File: src/rtl/instr_seq_pkg.sv
// Shared definitions for the instruction sequencer: FSM states, the one-hot
// step-bus constants and the instruction-register field layout.
package instr_seq_pkg;

   typedef enum logic [3:0] {
      IDLE,
      FETCH,
      LOAD_IR,
      DECODE,
      RD_A,
      RD_B,
      EXEC,
      HALT,
      ERR
   } state_t;

   localparam logic [5:0] SEQ_NONE = 6'b000000;
   localparam logic [5:0] SEQ_0    = 6'b000001;
   localparam logic [5:0] SEQ_1    = 6'b000010;
   localparam logic [5:0] SEQ_2    = 6'b000100;
   localparam logic [5:0] SEQ_3    = 6'b001000;
   localparam logic [5:0] SEQ_4    = 6'b010000;
   localparam logic [5:0] SEQ_5    = 6'b100000;

   // IR layout: [7]=compute, [6:4]=op, [3:2]=RA, [1:0]=RB
   localparam int         IR_COMPUTE_BIT = 7;
   localparam logic [3:0] HLT_OP         = 4'b0111;

   // The halt opcode is recognised on the top nibble (compute bit clear plus op field)
   function automatic logic is_halt(input logic [7:0] ir_val);
      return ir_val[7:4] == HLT_OP;
   endfunction

endpackage

File: src/rtl/instr_sequencer_if.sv
// Opcode fetch handshake between the sequencer and instruction memory.
// The sequencer raises mem_req; memory answers with mem_ack and the opcode byte.
interface instr_sequencer_if;

   logic       mem_req;
   logic       mem_ack;
   logic [7:0] mem_data;

   modport master (
      output mem_req,
      input  mem_ack,
      input  mem_data
   );

   modport slave (
      input  mem_req,
      output mem_ack,
      output mem_data
   );

endinterface

File: src/rtl/instr_sequencer_fetch_watchdog.sv
// Fetch watchdog: counts FETCH cycles that pass without an acknowledge and
// flags expiry on the last permitted cycle, so the FSM can fall into ERR.
// An acknowledge in the expiry cycle suppresses the flag.
module fetch_watchdog #(
   parameter int TIMEOUT = 16
) (
   input  logic clk,
   input  logic rst_n,
   input  logic active,
   input  logic ack,
   output logic expire
);

   localparam int CW = $clog2(TIMEOUT);

   logic [CW-1:0] count;

   // Count unacknowledged fetch cycles; any ack or leaving FETCH starts over
   always_ff @(posedge clk or negedge rst_n) begin
      if (!rst_n) begin
         count <= '0;
      end else if (!active || ack) begin
         count <= '0;
      end else begin
         count <= count + CW'(1);
      end
   end

   // count holds the unacked cycles already seen, so this cycle is number count+1
   always_comb begin
      expire = active && !ack && (count == CW'(TIMEOUT - 1));
   end

endmodule

File: src/rtl/instr_sequencer.sv
// Fetch/decode/execute controller for the 8-bit core.
// Optional feature: define INSTR_SEQ_STEP_EN to add the single-step port;
// every instruction then needs a fresh step pulse (with run=1) to start.
module instr_sequencer
   import instr_seq_pkg::*;
#(
   parameter int TIMEOUT = 16,
   parameter int CNT_W   = 16
) (
   input  logic             clk,
   input  logic             rst_n,
   input  logic             run,
   input  logic             stall,
`ifdef INSTR_SEQ_STEP_EN
   input  logic             step,
`endif
   instr_sequencer_if.master mem,
   output logic [7:0]       ir,
   output logic [5:0]       seq,
   output logic             pc_inc,
   output logic             ora,
   output logic             orb,
   output logic             irb,
   output logic             halted,
   output logic             bus_err,
   output logic [CNT_W-1:0] instr_cnt
);

   state_t state;
   state_t state_next;
   logic   ir_load;
   logic   retire;
   logic   expire;
   logic   go;
   state_t retire_to;

   fetch_watchdog #(.TIMEOUT(TIMEOUT)) u_watchdog (
      .clk    (clk),
      .rst_n  (rst_n),
      .active (state == FETCH),
      .ack    (mem.mem_ack),
      .expire (expire)
   );

`ifdef INSTR_SEQ_STEP_EN
   logic step_q;

   // Remember last step level so a held step only counts once
   always_ff @(posedge clk or negedge rst_n) begin
      if (!rst_n) begin
         step_q <= 1'b0;
      end else begin
         step_q <= step;
      end
   end

   assign go        = step && !step_q;
   assign retire_to = IDLE;
`else
   assign go        = 1'b1;
   assign retire_to = run ? FETCH : IDLE;
`endif

   // State, instruction register and retired-instruction counter
   always_ff @(posedge clk or negedge rst_n) begin
      if (!rst_n) begin
         state     <= IDLE;
         ir        <= 8'h00;
         instr_cnt <= '0;
      end else begin
         state <= state_next;
         if (ir_load) begin
            ir <= mem.mem_data;
         end
         if (retire) begin
            instr_cnt <= instr_cnt + CNT_W'(1);
         end
      end
   end

   // Next-state logic; stall freezes the DECODE..EXEC walk, ack beats the watchdog
   always_comb begin
      state_next = state;
      ir_load    = 1'b0;
      retire     = 1'b0;
      case (state)
         IDLE: begin
            if (run && go) state_next = FETCH;
         end
         FETCH: begin
            if (mem.mem_ack) begin
               ir_load    = 1'b1;
               state_next = LOAD_IR;
            end else if (expire) begin
               state_next = ERR;
            end
         end
         LOAD_IR: state_next = DECODE;
         DECODE: begin
            if (!stall) begin
               if (is_halt(ir)) begin
                  retire     = 1'b1;
                  state_next = HALT;
               end else begin
                  state_next = RD_A;
               end
            end
         end
         RD_A: begin
            if (!stall) state_next = RD_B;
         end
         RD_B: begin
            if (!stall) begin
               if (ir[IR_COMPUTE_BIT]) begin
                  state_next = EXEC;
               end else begin
                  retire     = 1'b1;
                  state_next = retire_to;
               end
            end
         end
         EXEC: begin
            if (!stall) begin
               retire     = 1'b1;
               state_next = retire_to;
            end
         end
         HALT: begin
            if (!run) state_next = IDLE;
         end
         ERR:     state_next = ERR;
         default: state_next = IDLE;
      endcase
   end

   // Outputs come from registered state and IR; stall only masks the strobes
   always_comb begin
      seq          = SEQ_NONE;
      mem.mem_req  = 1'b0;
      pc_inc       = 1'b0;
      ora          = 1'b0;
      orb          = 1'b0;
      irb          = 1'b0;
      halted       = 1'b0;
      bus_err      = 1'b0;
      case (state)
         FETCH: begin
            seq         = SEQ_0;
            mem.mem_req = 1'b1;
         end
         LOAD_IR: begin
            seq    = SEQ_1;
            pc_inc = 1'b1;
         end
         DECODE: seq = SEQ_2;
         RD_A: begin
            seq = SEQ_3;
            ora = !stall;
         end
         RD_B: begin
            seq = SEQ_4;
            orb = !stall && ir[IR_COMPUTE_BIT];
            irb = !stall && !ir[IR_COMPUTE_BIT];
         end
         EXEC: begin
            seq = SEQ_5;
            irb = !stall;
         end
         HALT:    halted  = 1'b1;
         ERR:     bus_err = 1'b1;
         default: seq     = SEQ_NONE;
      endcase
   end

endmodule
File: src/flat_wrapper.sv
// flat-port wrapper written by rule: the top's interface ports become plain ports
module instr_sequencer_flat import instr_seq_pkg::*;
#(
   parameter int TIMEOUT = 16,
   parameter int CNT_W   = 16
)
  (clk, rst_n, run, stall, ir, seq, pc_inc, ora, orb, irb, halted, bus_err, instr_cnt, mem_mem_req, mem_mem_ack, mem_mem_data);
  instr_sequencer_if mem_i ();
  input  logic clk;
  input  logic rst_n;
  input  logic run;
  input  logic stall;
  output logic [7:0] ir;
  output logic [5:0] seq;
  output logic pc_inc;
  output logic ora;
  output logic orb;
  output logic irb;
  output logic halted;
  output logic bus_err;
  output logic [CNT_W-1:0] instr_cnt;
  output wire logic [$bits(mem_i.mem_req)-1:0] mem_mem_req;
  input wire logic [$bits(mem_i.mem_ack)-1:0] mem_mem_ack;
  input wire logic [$bits(mem_i.mem_data)-1:0] mem_mem_data;
  assign mem_mem_req = mem_i.mem_req;
  assign mem_i.mem_ack = mem_mem_ack;
  assign mem_i.mem_data = mem_mem_data;
  instr_sequencer #(.TIMEOUT(TIMEOUT), .CNT_W(CNT_W)) u_core (.clk(clk), .rst_n(rst_n), .run(run), .stall(stall), .mem(mem_i), .ir(ir), .seq(seq), .pc_inc(pc_inc), .ora(ora), .orb(orb), .irb(irb), .halted(halted), .bus_err(bus_err), .instr_cnt(instr_cnt));
endmodule
File: config.mk
export PLATFORM = ihp-sg13g2
export DESIGN_NAME = instr_sequencer_flat
export DESIGN_NICKNAME = d
export VERILOG_FILES = /design/src/rtl/instr_seq_pkg.sv /design/src/rtl/instr_sequencer_if.sv /design/src/rtl/instr_sequencer_fetch_watchdog.sv /design/src/rtl/instr_sequencer.sv /design/src/flat_wrapper.sv
export SDC_FILE = /design/constraint.sdc
export NUM_CORES = 1
export LEC_CHECK = 0
export BUFFER_PORTS_ARGS = -buffer_cell sg13g2_buf_2
export CORE_MARGIN = 17
export CORE_UTILIZATION = 53
export DETAILED_ROUTE_END_ITERATION = 12
export PLACE_DENSITY = 0.81
export SLEW_MARGIN = 20
export SYNTH_ARGS = -nofsm -noshare
export SYNTH_HDL_FRONTEND = slang
export SYNTH_SLANG_ARGS = --single-unit
File: constraint.sdc
create_clock -name clk -period 1.2 [get_ports clk]
set_input_delay 0.18 -clock clk [delete_from_list [all_inputs] [get_ports clk]]
set_output_delay 0.18 -clock clk [all_outputs]
set_load 0.03 [all_outputs]
# Word-level counts from Yosys, hierarchy flattened
# Index checks and enable logic that the tools add are counted.
[word_totals]
input_bits = 13
regBits = 32
wordCells = 63
out_inout_bits = 37
[classes]
mux = 29
reduce_logical = 11
eq_ne = 17
n_addsub = 2
[op_table]
columns = ["cell", "n"]
rows = [
  ["$mux W4", 10],
  ["$pmux W4 S9", 1],
  ["$pmux W6 S6", 1],
  ["$eq A4 B3 Y1 const B", 5],
  ["$add A16 B1 Y16 const B", 1],
  ["$mux W1", 14],
  ["$ne A2 B2 Y1 const B", 6],
  ["$eq A4 B2 Y1 const B", 2],
  ["$eq A4 B4 Y1 const B", 2],
  ["$reduce_and A7 Y1", 1],
  ["$add A4 B1 Y4 const B", 1],
  ["$eq A4 B1 Y1 const B", 1],
  ["$logic_and A1 B1 Y1", 4],
  ["$logic_not A1 Y1", 4],
  ["$logic_not A4 Y1", 1],
  ["$ne A3 B2 Y1 const B", 1],
  ["$pmux W1 S3", 1],
  ["$mux W2", 1],
  ["$pmux W1 S2", 1],
  ["$logic_or A1 B1 Y1", 1],
]

# Longest topological paths before layout
# Gate-level depths: netlist of run 1.
[logic_depth]
depth_word = 6
depth_mapped = 8

# By module
# Synthesis of run 1 repeated with hierarchy kept, for this count alone.
[hier_totals]
hier_cells = 165
area_unflattened_um2 = 2961.0
[by_module_without_submodules]
columns = ["mod", "cells_each", "area_per_inst_um2", "n_inst", "seq_area_each_um2"]
rows = [
  ["instr_sequencer", 149, 2652.6, 1, 1371.7],
  ["fetch_watchdog", 16, 308.4, 1, 196.0],
]

# Least setup slack after synthesis of run 1
# OpenSTA, ideal clock, no wires.
[synth_timing]
path_kind = "flip-flop to flip-flop"
start = "reg u_core.ir[5]"
end = "reg u_core.instr_cnt[8]"
setup_time_ps = 127
t_arrival_ps = 1024
slack_ps = 50
required_ps = 1073
path_stages_with_launch = 8
period_less_slack_ps = 1150
cell_sequence = "dfrbpq_1 -> nor2b_1 -> and3_2 -> a22oi_1 -> buf_4 -> buf_8 -> nor3_2 -> xnor2_1"
[synth_via]
elab_chain_cells = 4
[synth_rtl]
columns = ["item", "line", "source"]
rows = [
  ["start: declaration", "instr_sequencer.sv:18", "output logic [7:0] ir,"],
  ["start signal: assignment", "instr_sequencer.sv:73", "ir <= mem.mem_data;"],
  ["$eq A4 B3 Y1", "instr_seq_pkg.sv:31", "return ir_val[7:4] == HLT_OP;"],
  ["$mux W1", "instr_sequencer.sv:101", "if (is_halt(ir)) begin"],
  ["$mux W1", "instr_sequencer.sv:100", "if (!stall) begin"],
  ["$pmux W1 S3", "instr_sequencer.sv:86", "case (state)"],
  ["end signal: assignment", "instr_sequencer.sv:76", "instr_cnt <= instr_cnt + CNT_W'(1);"],
  ["end: declaration", "instr_sequencer.sv:26", "output logic [CNT_W-1:0] instr_cnt"],
]
# Every way passes these cells.
# A chain may end at the register's enable or synchronous reset.

# Worst setup path in the final report of run 1
[layout_timing]
start = "reg u_core.state[0]"
end = "reg u_core.state[2]"
[layout_via]
elab_chain_cells = 5
[layout_rtl]
columns = ["item", "line", "source"]
rows = [
  ["start: declaration", "instr_sequencer.sv:29", "state_t state;"],
  ["start signal: assignment", "instr_sequencer.sv:71", "state <= state_next;"],
  ["$eq A4 B1 Y1", "instr_sequencer.sv:40, instr_sequencer.sv:86", ""],
  ["$logic_and A1 B1 Y1 (2 in series)", "instr_sequencer_fetch_watchdog.sv:31", "expire = active && !ack && (count == CW'(TIMEOUT - 1));"],
  ["$ne A3 B2 Y1 (no source line)", "-", ""],
  ["$reduce_and A7 Y1 (no source line)", "-", ""],
]
# Several ways; a longest one is shown, not always the timed one.

==> results of run 1 <==
[kinds of logic after synthesis]
kind of cell	after synthesis
and+or+nand+nor	74
DFF	32
xor gates and xnor gates	19
buffers and inverters	17
AOI/OAI and AO/OA	13
muxes	9
[power by group through the flow]
stage               registers, mW  logic, mW  clock network (mW)
floorplan                    2.08      0.634                   0
global placement             1.93       1.12                   0
detailed placement           1.94       1.15                   0
CTS                          1.94       1.17               0.518
global route                 1.98       1.43               0.567
finish                       1.95       1.34               0.509
[flip-flops by register name, summed over array words and instances, names as in the netlist]
name and cells:
u_core.state 4, u_core.instr_cnt 16, u_core.u_watchdog.count 4, u_core.ir 8
[metrics by stage]
stage                     setup slack [ps]  power (mW)  setup TNS [ps]  hold slack, ps  util, %
after floorplan                       49.5        2.72               0             277        -
after global placement                11.2        3.05               0             275     66.0
after detailed placement              8.44        3.09               0             277     66.0
after CTS                             6.70        3.62               0             145     68.8
after global routing                  -110        3.98            -917             130     72.8
final                                -43.4        3.81           -58.0             155     72.8
[repair_timing]
action	4_1_cts	5_1_grt
gates resized for setup	7	15
endpoints found under the setup margin	6	24
setup buffers	1	20
pin swaps	0	9
hold endpoints to repair	0	0
cloned	0	0
[final timing paths]
path	to	slack (ps)	depth (start not counted)
setup / recovery	u_core.state[2]$_DFFE_PN0P_	-40	11
hold / removal	u_core.ir[3]$_DFFE_PN0P_	150	2
min in group asynchronous	u_core.ir[3]$_DFFE_PN0P_	200	1
max in group asynchronous	u_core.u_watchdog.count[2]$_DFF_PN0_	670	2
hold reg to reg	u_core.instr_cnt[15]$_DFFE_PN0P_	290	1
setup reg to reg	u_core.state[2]$_DFFE_PN0P_	-40	11
[placed cells by master (no fill, tap or decap), types with 2 or more instances in the layout]
| master | count |
|---|---|
| buf_2 | 51 |
| buf_1 | 36 |
| dfrbpq_1 | 26 |
| buf_4 | 14 |
| xnor2_1 | 11 |
| nor2_1 | 9 |
| mux2_1 | 9 |
| nand2_1 | 8 |
| xor2_1 | 8 |
| nor4_2 | 7 |
| inv_1 | 7 |
| o21ai_1 | 7 |
| nand4_1 | 7 |
| nand3_1 | 6 |
| nor3_2 | 6 |
| dfrbpq_2 | 6 |
| nor2b_1 | 4 |
| nor3_1 | 4 |
| nand2b_1 | 4 |
| a21oi_1 | 4 |
| nand2_2 | 3 |
| and2_1 | 3 |
| and3_1 | 3 |
| buf_8 | 3 |
| nor2_2 | 2 |
| or2_1 | 2 |
[critical path, stage by stage, from the launching register on]
cell and delay (ps):
dfrbpq_2 230, nand2_2 80, nor4_2 190, buf_1 120
buf_1 70, buf_1 70, buf_1 70, buf_1 80
buf_1 80, buf_1 60, a21oi_1 40, nand2_1 50
[layout make-up]
class,count,area share [%]
multi-input cells,115,34.7
repair buffers,95,21.6
inverters,8,1.13
clock buffers,9,3.25
flip-flops and latches,32,39.3
[routing by layer]
metal	share of wire [%]	GRT usage, %
Metal2	53	18.2
Metal4	4.8	0
Metal5	0	0
Metal3	43	11.0
==> impl_metrics.ini, run 1 <==
[cts]
root_buffer = buf_4
cts_tree = done
cts_buffer_depth = 2
numCtsBuffers = 9
clkTransAtPathRegs_ps = 40
clock_sinks = 32
insertion_delay_ps = 220
htreeDepth = 3
cts_hold_buf = 0

[layout]
finalNetCount = 274
register_area_sq_um = 1580
finalNonFillerCells = 259
syn_to_final_growth_pct = 27.2
fin_area_sq_um = 4020
fill_cells = 240
multi_input_area_sq_um = 1390
n_antenna_cell = 0
drive_gt1_share_pct = 37.1

[logic_synthesis]
synth-seq-cells = 32
yosysMostFrequentCell = dfrbpq_1
syn_avg_cell_area_sq_um = 19.3
synth_top_area_share_pct = 49.7
yosysSeqAreaShare_pct = 49.7
synth_cell_types = 35
synth_xor_area_share_pct = 8.74
synthSimpleGateAreaFrac_pct = 25.7
synth_compound_area_share_pct = 3.96
ys_top_cells_by_count = 32 x dfrbpq_1, 11 x xnor2_1, 10 x nand2_1, 9 x mux2_1, 9 x nor2_1
synth_top_flop_cell = dfrbpq_1
ys_warn_count = 1
synth_nets = 177
yosys-mux-area-fraction_pct = 5.17
synth_cells = 164
synth_largest_area_cell = dfrbpq_1
ys_top_cells_by_area = dfrbpq_1 50%, mux2_1 5.2%, xnor2_1 5.1%, nor4_2 4.1%, xor2_1 3.7%
synth_comb_area_leader = simple AND/OR/NAND/NOR gates
netlist_area_sq_um = 3160

[pwr]
ir_drop_uv = 8160
p_clk_share_pct = 13.4
p_leak_nw = 123
seqPwrFrac_pct = 51.3
swShare_pct = 30.1
p_sw_mw = 1.15
power_density_nw_per_um2 = 948
p_int_mw = 2.66
combPwrFrac_pct = 35.3

[detailed_routing]
drcViolationCount = 0
wl_per_cell_microns = 25.6
metal2Wirelength_microns = 3490
wl_metal4_microns = 318
drt_iter0_markers = 86
vias = 1538
routed_wl_microns = 6620
metal3_length_microns = 2810
firstDrtPassIters = 4
detail-route-antenna-nets = 0
viasPerCell = 5.94

[timing]
finalCritPeriodShare_pct = 104
drv_fanout = 0
finClkSkew_ps = 4.65
post-route-min-period_ps = 1240
setup_viol = 4
drv_slew = 0
max_slew.worst_pin.slew_ps = 255
slew_headroom_pct = 89.8
hold_viol_final = 0
timing.fmax_ghz = 0.804
fin_ws_ps = -43.4
grt_setup_unrepaired = true

[worst_hold_path]
hp-class = primary input to register
hp-start = mem_mem_data[3]

[floorplanning]
start_util_pct = 57.2
tap_cells = 0
die_y_microns = 111
die_w_microns = 111
core_sq_um = 5520
rows = 19
die_area_sq_um = 12400
ios = 50

[critical_path]
path_class = register to register
startpoint_type = register
cp-startpoint = u_core.state[0]$_DFFE_PN0P_
worstPathArrival_ps = 1350
cp-end-kind = register
r2r_start = u_core.state[0]$_DFFE_PN0P_
crit_required_ps = 1300
crit_path_max_fanout = 6

[global_routing]
grt_util_all_layers_pct = 7.08
first_global_vias = 1488
grt_pass1_wl_microns = 9420
grt-ovfl-total = 0
antenna_found_initial = 0
grt_max_degree = 9

[job]
cap_violations = 0

[placement]
io_buffers = 49
gp_congestion = 0.543
dpl.cell_count = 230
hpwl_microns = 4740
dpl_cell_area_sq_um = 3640

[status]
violations = setup timing
status = finished with violations
(Power assumes the default switching activity.)
==> run 2: changes to the inputs <==
--- a/config.mk
+++ b/config.mk
@@ -7,10 +7,11 @@
 export LEC_CHECK = 0
 export BUFFER_PORTS_ARGS = -buffer_cell sg13g2_buf_2
 export CORE_MARGIN = 17
-export CORE_UTILIZATION = 53
+export CORE_UTILIZATION = 52
 export DETAILED_ROUTE_END_ITERATION = 12
-export PLACE_DENSITY = 0.81
+export PLACE_DENSITY = 0.76
 export SLEW_MARGIN = 20
 export SYNTH_ARGS = -nofsm -noshare
 export SYNTH_HDL_FRONTEND = slang
+export SYNTH_HIERARCHICAL = 1
 export SYNTH_SLANG_ARGS = --single-unit
==> impl_metrics.ini, run 2 <==
[logic_synthesis]
syn_avg_cell_area_sq_um = 17.9
synth_top_flop_cell = dfrbpq_1
synth_nets = 178
synth_cells = 165
synth_cell_types = 28
synth-seq-cells = 32
ys_warn_count = 5
synth_top_area_share_pct = 52.9
netlist_area_sq_um = 2960
yosysSeqAreaShare_pct = 52.9
synth_largest_area_cell = dfrbpq_1
ys_top_cells_by_area = dfrbpq_1 53%, mux2_1 6.7%, xor2_1 5.9%, nor2_1 5.6%, xnor2_1 3.4%
ys_top_cells_by_count = 32 x dfrbpq_1, 23 x nor2_1, 12 x inv_1, 12 x xor2_1, 11 x mux2_1
yosysMostFrequentCell = dfrbpq_1

[layout]
finalNonFillerCells = 256
register_area_sq_um = 1580
multi_input_area_sq_um = 1340
n_antenna_cell = 0
layout_common_cells = 54 x buf_2, 30 x buf_1, 25 x dfrbpq_1, 14 x nor2_1
drive_gt1_share_pct = 37.1
reg_top3 = u_core/instr_cnt (16), u_core/ir (8)
fill_cells = 247
syn_to_final_growth_pct = 31.5
largest_reg_flops = 16
finalNetCount = 264
layout_commonest_cell = buf_2
fin_util_pct = 72.4
largest_register = u_core/instr_cnt

[detailed_routing]
wl_metal4_microns = 126
metal2Wirelength_microns = 3120
metal3_length_microns = 2510
routed_wl_microns = 5770
drt_iter0_markers = 113
wl_per_cell_microns = 22.5
viasPerCell = 5.52
detail-route-antenna-nets = 0
vias = 1412
drcViolationCount = 0
firstDrtPassIters = 4

[status]
status = completed

[cts]
htreeDepth = 3
cts_hold_buf = 0
clock_sinks = 32
root_buffer = buf_4
insertion_delay_ps = 210
cts_tree = done
cts_buffer_depth = 2
numCtsBuffers = 9
clkTransAtPathRegs_ps = 40

[pwr]
total_power_mw = 4.10
ir_drop_uv = 7620
p_leak_nw = 117
power_density_nw_per_um2 = 1050

[floorplanning]
rows = 19
die_w_microns = 109
tap_cells = 0
start_util_pct = 55.1
ios = 50
die_y_microns = 109
die_area_sq_um = 12000
core_sq_um = 5380

[critical_path]
worstPathArrival_ps = 1240
startpoint_type = register
crit_path_max_fanout = 7
path_cells = nand2b_2 > o21ai_1 > buf_2 > a22oi_1 > buf_4 > nor3_1 > xor2_1
cp-end-kind = register
crit_buf_inv = 2
path_class = register to register
critPathTopFamily = simple AND/OR/NAND/NOR gates
crit_required_ps = 1290
crit_slowest_cell = dfrbpq_2
cpPeakStageDelay_ps = 190

[timing]
drv_slew = 0
finClkSkew_ps = 4.78
finalCritPeriodShare_pct = 95.8
drv_fanout = 0
hold_viol_final = 0
setup_viol = 0
max_slew.worst_pin.slew_ps = 220
post-route-min-period_ps = 1150
grt_setup_unrepaired = true
slew_headroom_pct = 91.2
timing.fmax_ghz = 0.870

[global_routing]
first_global_vias = 1426
antenna_found_initial = 0
grt_util_all_layers_pct = 6.70
grt_max_degree = 9
grt-ovfl-total = 0
grt_pass1_wl_microns = 8930

[placement]
gp_congestion = 0.553
dpl.cell_count = 231
io_buffers = 49
hpwl_microns = 4480

[worst_hold_path]
hp-class = primary input to register

[job]
cap_violations = 0
[run 2: power breakdown]
group	switching, mW	internal, mW
logic	0.911	0.639
clock network	0.252	0.339
registers	0.139	1.82
total	1.30	2.80
[run 2: final timing paths]
path,start,to,slack (ps),cells after the start
worst max-delay path,u_core/state[1]$_DFFE_PN0P_,u_core/instr_cnt[15]$_DFFE_PN0P_,50,7
worst min-delay path,mem_mem_data[6],u_core/ir[6]$_DFFE_PN0P_,160,2
worst max register to register,u_core/state[1]$_DFFE_PN0P_,u_core/instr_cnt[15]$_DFFE_PN0P_,50,7
worst min register to register,u_core/instr_cnt[15]$_DFFE_PN0P_,u_core/instr_cnt[15]$_DFFE_PN0P_,280,1
max in group asynchronous,rst_n,u_core/ir[3]$_DFFE_PN0P_,650,3
min in group asynchronous,rst_n,u_core/instr_cnt[9]$_DFFE_PN0P_,210,1
[run 2: through the flow]
stage	hold slack (ps)	setup WS (ps)	TNS (ps)	cell area, sq um
6_report	159	50.4	0	3890
5_1_grt	144	-43.2	-278	3890
4_1_cts	152	14.4	0	3720
2_1_floorplan	269	-15.4	-15.4	2970
3_5_place_dp	271	40.8	0	3530
3_3_place_gp	269	55.0	0	3530
[run 2: final cells by class]
| cell class | count | area share (%) |
|---|---|---|
| clock buffer | 16 | 4.66 |
| timing repair buffer | 81 | 18.6 |
| multi-input combinational | 115 | 34.5 |
| inverter | 12 | 1.68 |
| sequential | 32 | 40.6 |
[run 2: logic make-up (layout without fill, tap and decap cells)]
logic type,Yosys count,count (layout),synth area share (%)
xor gates and xnor gates,19,19,9.31
buffers and inverters,18,109,4.53
AOI/OAI and AO/OA,14,14,4.65
DFF,32,32,52.9
and+or+nand+nor,71,71,21.8
muxes,11,11,6.74
[run 2: repair_timing]
item	in CTS	in global routing
pin swaps	1	13
resized for setup	1	24
setup endpoints to repair	1	23
setup buffers	2	7
[run 2: metal layers]
layer	part of all wire, %	track usage (%)
Metal5	0.19	0
Metal4	2.2	0
Metal3	44	10.3
Metal2	54	17.4
==> run 3: changes to the inputs <==
--- a/config.mk
+++ b/config.mk
@@ -7,9 +7,10 @@
 export LEC_CHECK = 0
 export BUFFER_PORTS_ARGS = -buffer_cell sg13g2_buf_2
 export CORE_MARGIN = 17
-export CORE_UTILIZATION = 52
+export CORE_UTILIZATION = 40
 export DETAILED_ROUTE_END_ITERATION = 12
-export PLACE_DENSITY = 0.76
+export PLACE_DENSITY = 0.6
+export RECOVER_POWER = 100
 export SLEW_MARGIN = 20
 export SYNTH_ARGS = -nofsm -noshare
 export SYNTH_HDL_FRONTEND = slang
==> impl_metrics.ini, run 3 (same netlist as run 2, synthesis figures left out) <==
[status]
status = completed

[layout]
layout_common_cells = 58 x buf_1, 31 x buf_2, 26 x dfrbpq_1, 13 x nor2_1
layout_commonest_cell = buf_1
largest_register = u_core/instr_cnt
finalNetCount = 271
fin_area_sq_um = 3970
largest_reg_flops = 16
syn_to_final_growth_pct = 34.1
reg_top3 = u_core/instr_cnt (16), u_core/ir (8)
finalNonFillerCells = 263
n_antenna_cell = 0
drive_gt1_share_pct = 29.7

[timing]
finalCritPeriodShare_pct = 99.4
setup_viol = 0
timing.fmax_ghz = 0.838
grt_setup_unrepaired = true
fin_ws_ps = 7.24
tns_ps = 0
drv_slew = 0
hold_viol_final = 0
slew_headroom_pct = 92.3
hold_ws_ps = 153
post-route-min-period_ps = 1190
max_slew.worst_pin.slew_ps = 193
finClkSkew_ps = 4.37
drv_fanout = 0

[detailed_routing]
firstDrtPassIters = 4
top_layer_used = Metal4
drcViolationCount = 0
vias = 1488
wl_metal4_microns = 251
metal2Wirelength_microns = 3330
metal3_length_microns = 2770
viasPerCell = 5.66
drt_iter0_markers = 53
detail-route-antenna-nets = 0
routed_wl_microns = 6340
wl_per_cell_microns = 24.1

[critical_path]
r2r-end = u_core/state[1]$_DFFE_PN0P_
crit_path_max_fanout = 4
cp-end-kind = register
path_class = register to register
startpoint_type = register
r2r_slack_ps = 7
reg2reg_depth = 7
r2r_start = u_core/state[1]$_DFFE_PN0P_
crit_required_ps = 1270
worstPathArrival_ps = 1260

[global_routing]
grt_max_degree = 9
antenna_found_initial = 0
first_global_vias = 1516
grt_pass1_wl_microns = 9680
grt-ovfl-total = 0
grt_util_all_layers_pct = 6.15

[floorplanning]
core_sq_um = 7110
die_y_microns = 120
ios = 50
die_area_sq_um = 14400
rows = 22
start_util_pct = 41.7
die_w_microns = 120
tap_cells = 0

[cts]
htreeDepth = 3
cts_buffer_depth = 2
numCtsBuffers = 9
root_buffer = buf_4
clkTransAtPathRegs_ps = 40
clock_sinks = 32
insertion_delay_ps = 220
cts_tree = done

[worst_hold_path]
hp-class = primary input to register
hp-start = mem_mem_data[7]
hold_end = u_core/ir[7]$_DFFE_PN0P_
hold_path_depth = 2

[placement]
dpl.cell_count = 234
gp_congestion = 0.578
hpwl_microns = 4800
dpl_cell_area_sq_um = 3550
io_buffers = 49
place_ws_ps = 30.7

[job]
cap_violations = 0

[pwr]
ir_drop_uv = 7730
power_density_nw_per_um2 = 1070
p_leak_nw = 215
## run 3: cell type report
cell class / instances / area [sq um]
fillers: 408 / 3130
multi-input cells: 115 / 1370
inverters: 12 / 65.3
flip-flops and latches: 32 / 1580
repair buffers: 88 / 775
clock buffers: 16 / 181
## run 3: metrics by stage
step / utilization, % / total power [mW]
after global placement: 49.9 / 3.38
after global routing: 55.9 / 4.45
after CTS: 53.2 / 4.08
after floorplan: - / 2.91
after detailed placement: 49.9 / 3.42
final: 55.9 / 4.23
## run 3: worst max-delay path by stage
stage	startpoint	to	slack [ps]
final	u_core/state[1]$_DFFE_PN0P_	u_core/state[1]$_DFFE_PN0P_	7
after CTS	u_core/state[2]$_DFFE_PN0P_	irb	4
after detailed placement	u_core/state[1]$_DFFE_PN0P_	u_core/state[1]$_DFFE_PN0P_	30
after floorplan	u_core/state[1]$_DFFE_PN0P_	u_core/state[0]$_DFFE_PN0P_	-20
after global placement	u_core/ir[4]$_DFFE_PN0P_	u_core/instr_cnt[12]$_DFFE_PN0P_	40
after global routing	u_core/state[0]$_DFFE_PN0P_	irb	-90
## run 3: routing by layer
| metal | vias up | GRT usage [%] |
|---|---|---|
| Metal1 | 772 | - |
| Metal2 | 668 | 15.3 |
| Metal3 | 48 | 9.92 |
| Metal4 | 0 | 0 |
| Metal5 | - | 0 |
## run 3: power breakdown
| group | total [mW] | internal (mW) | switching (mW) |
|---|---|---|---|
| Clock | 0.596 | 0.339 | 0.257 |
| Combinational | 1.68 | 0.706 | 0.978 |
| Sequential | 1.95 | 1.82 | 0.129 |
## run 3: repair_timing
action	4_1_cts	5_1_grt
gates resized for setup	7	33
setup endpoints to repair	2	24
setup buffers	5	8
hold buffers	0	0
pin swaps	1	10
## run 3: worst max-delay path, stage by stage, from the launching register on
cell	delay, ps
dfrbpq_2	200
nand2b_2	120
buf_2	100
nor2_2	120
nand2b_1	110
nor3_2	100
o21ai_1	130
o21ai_1	160
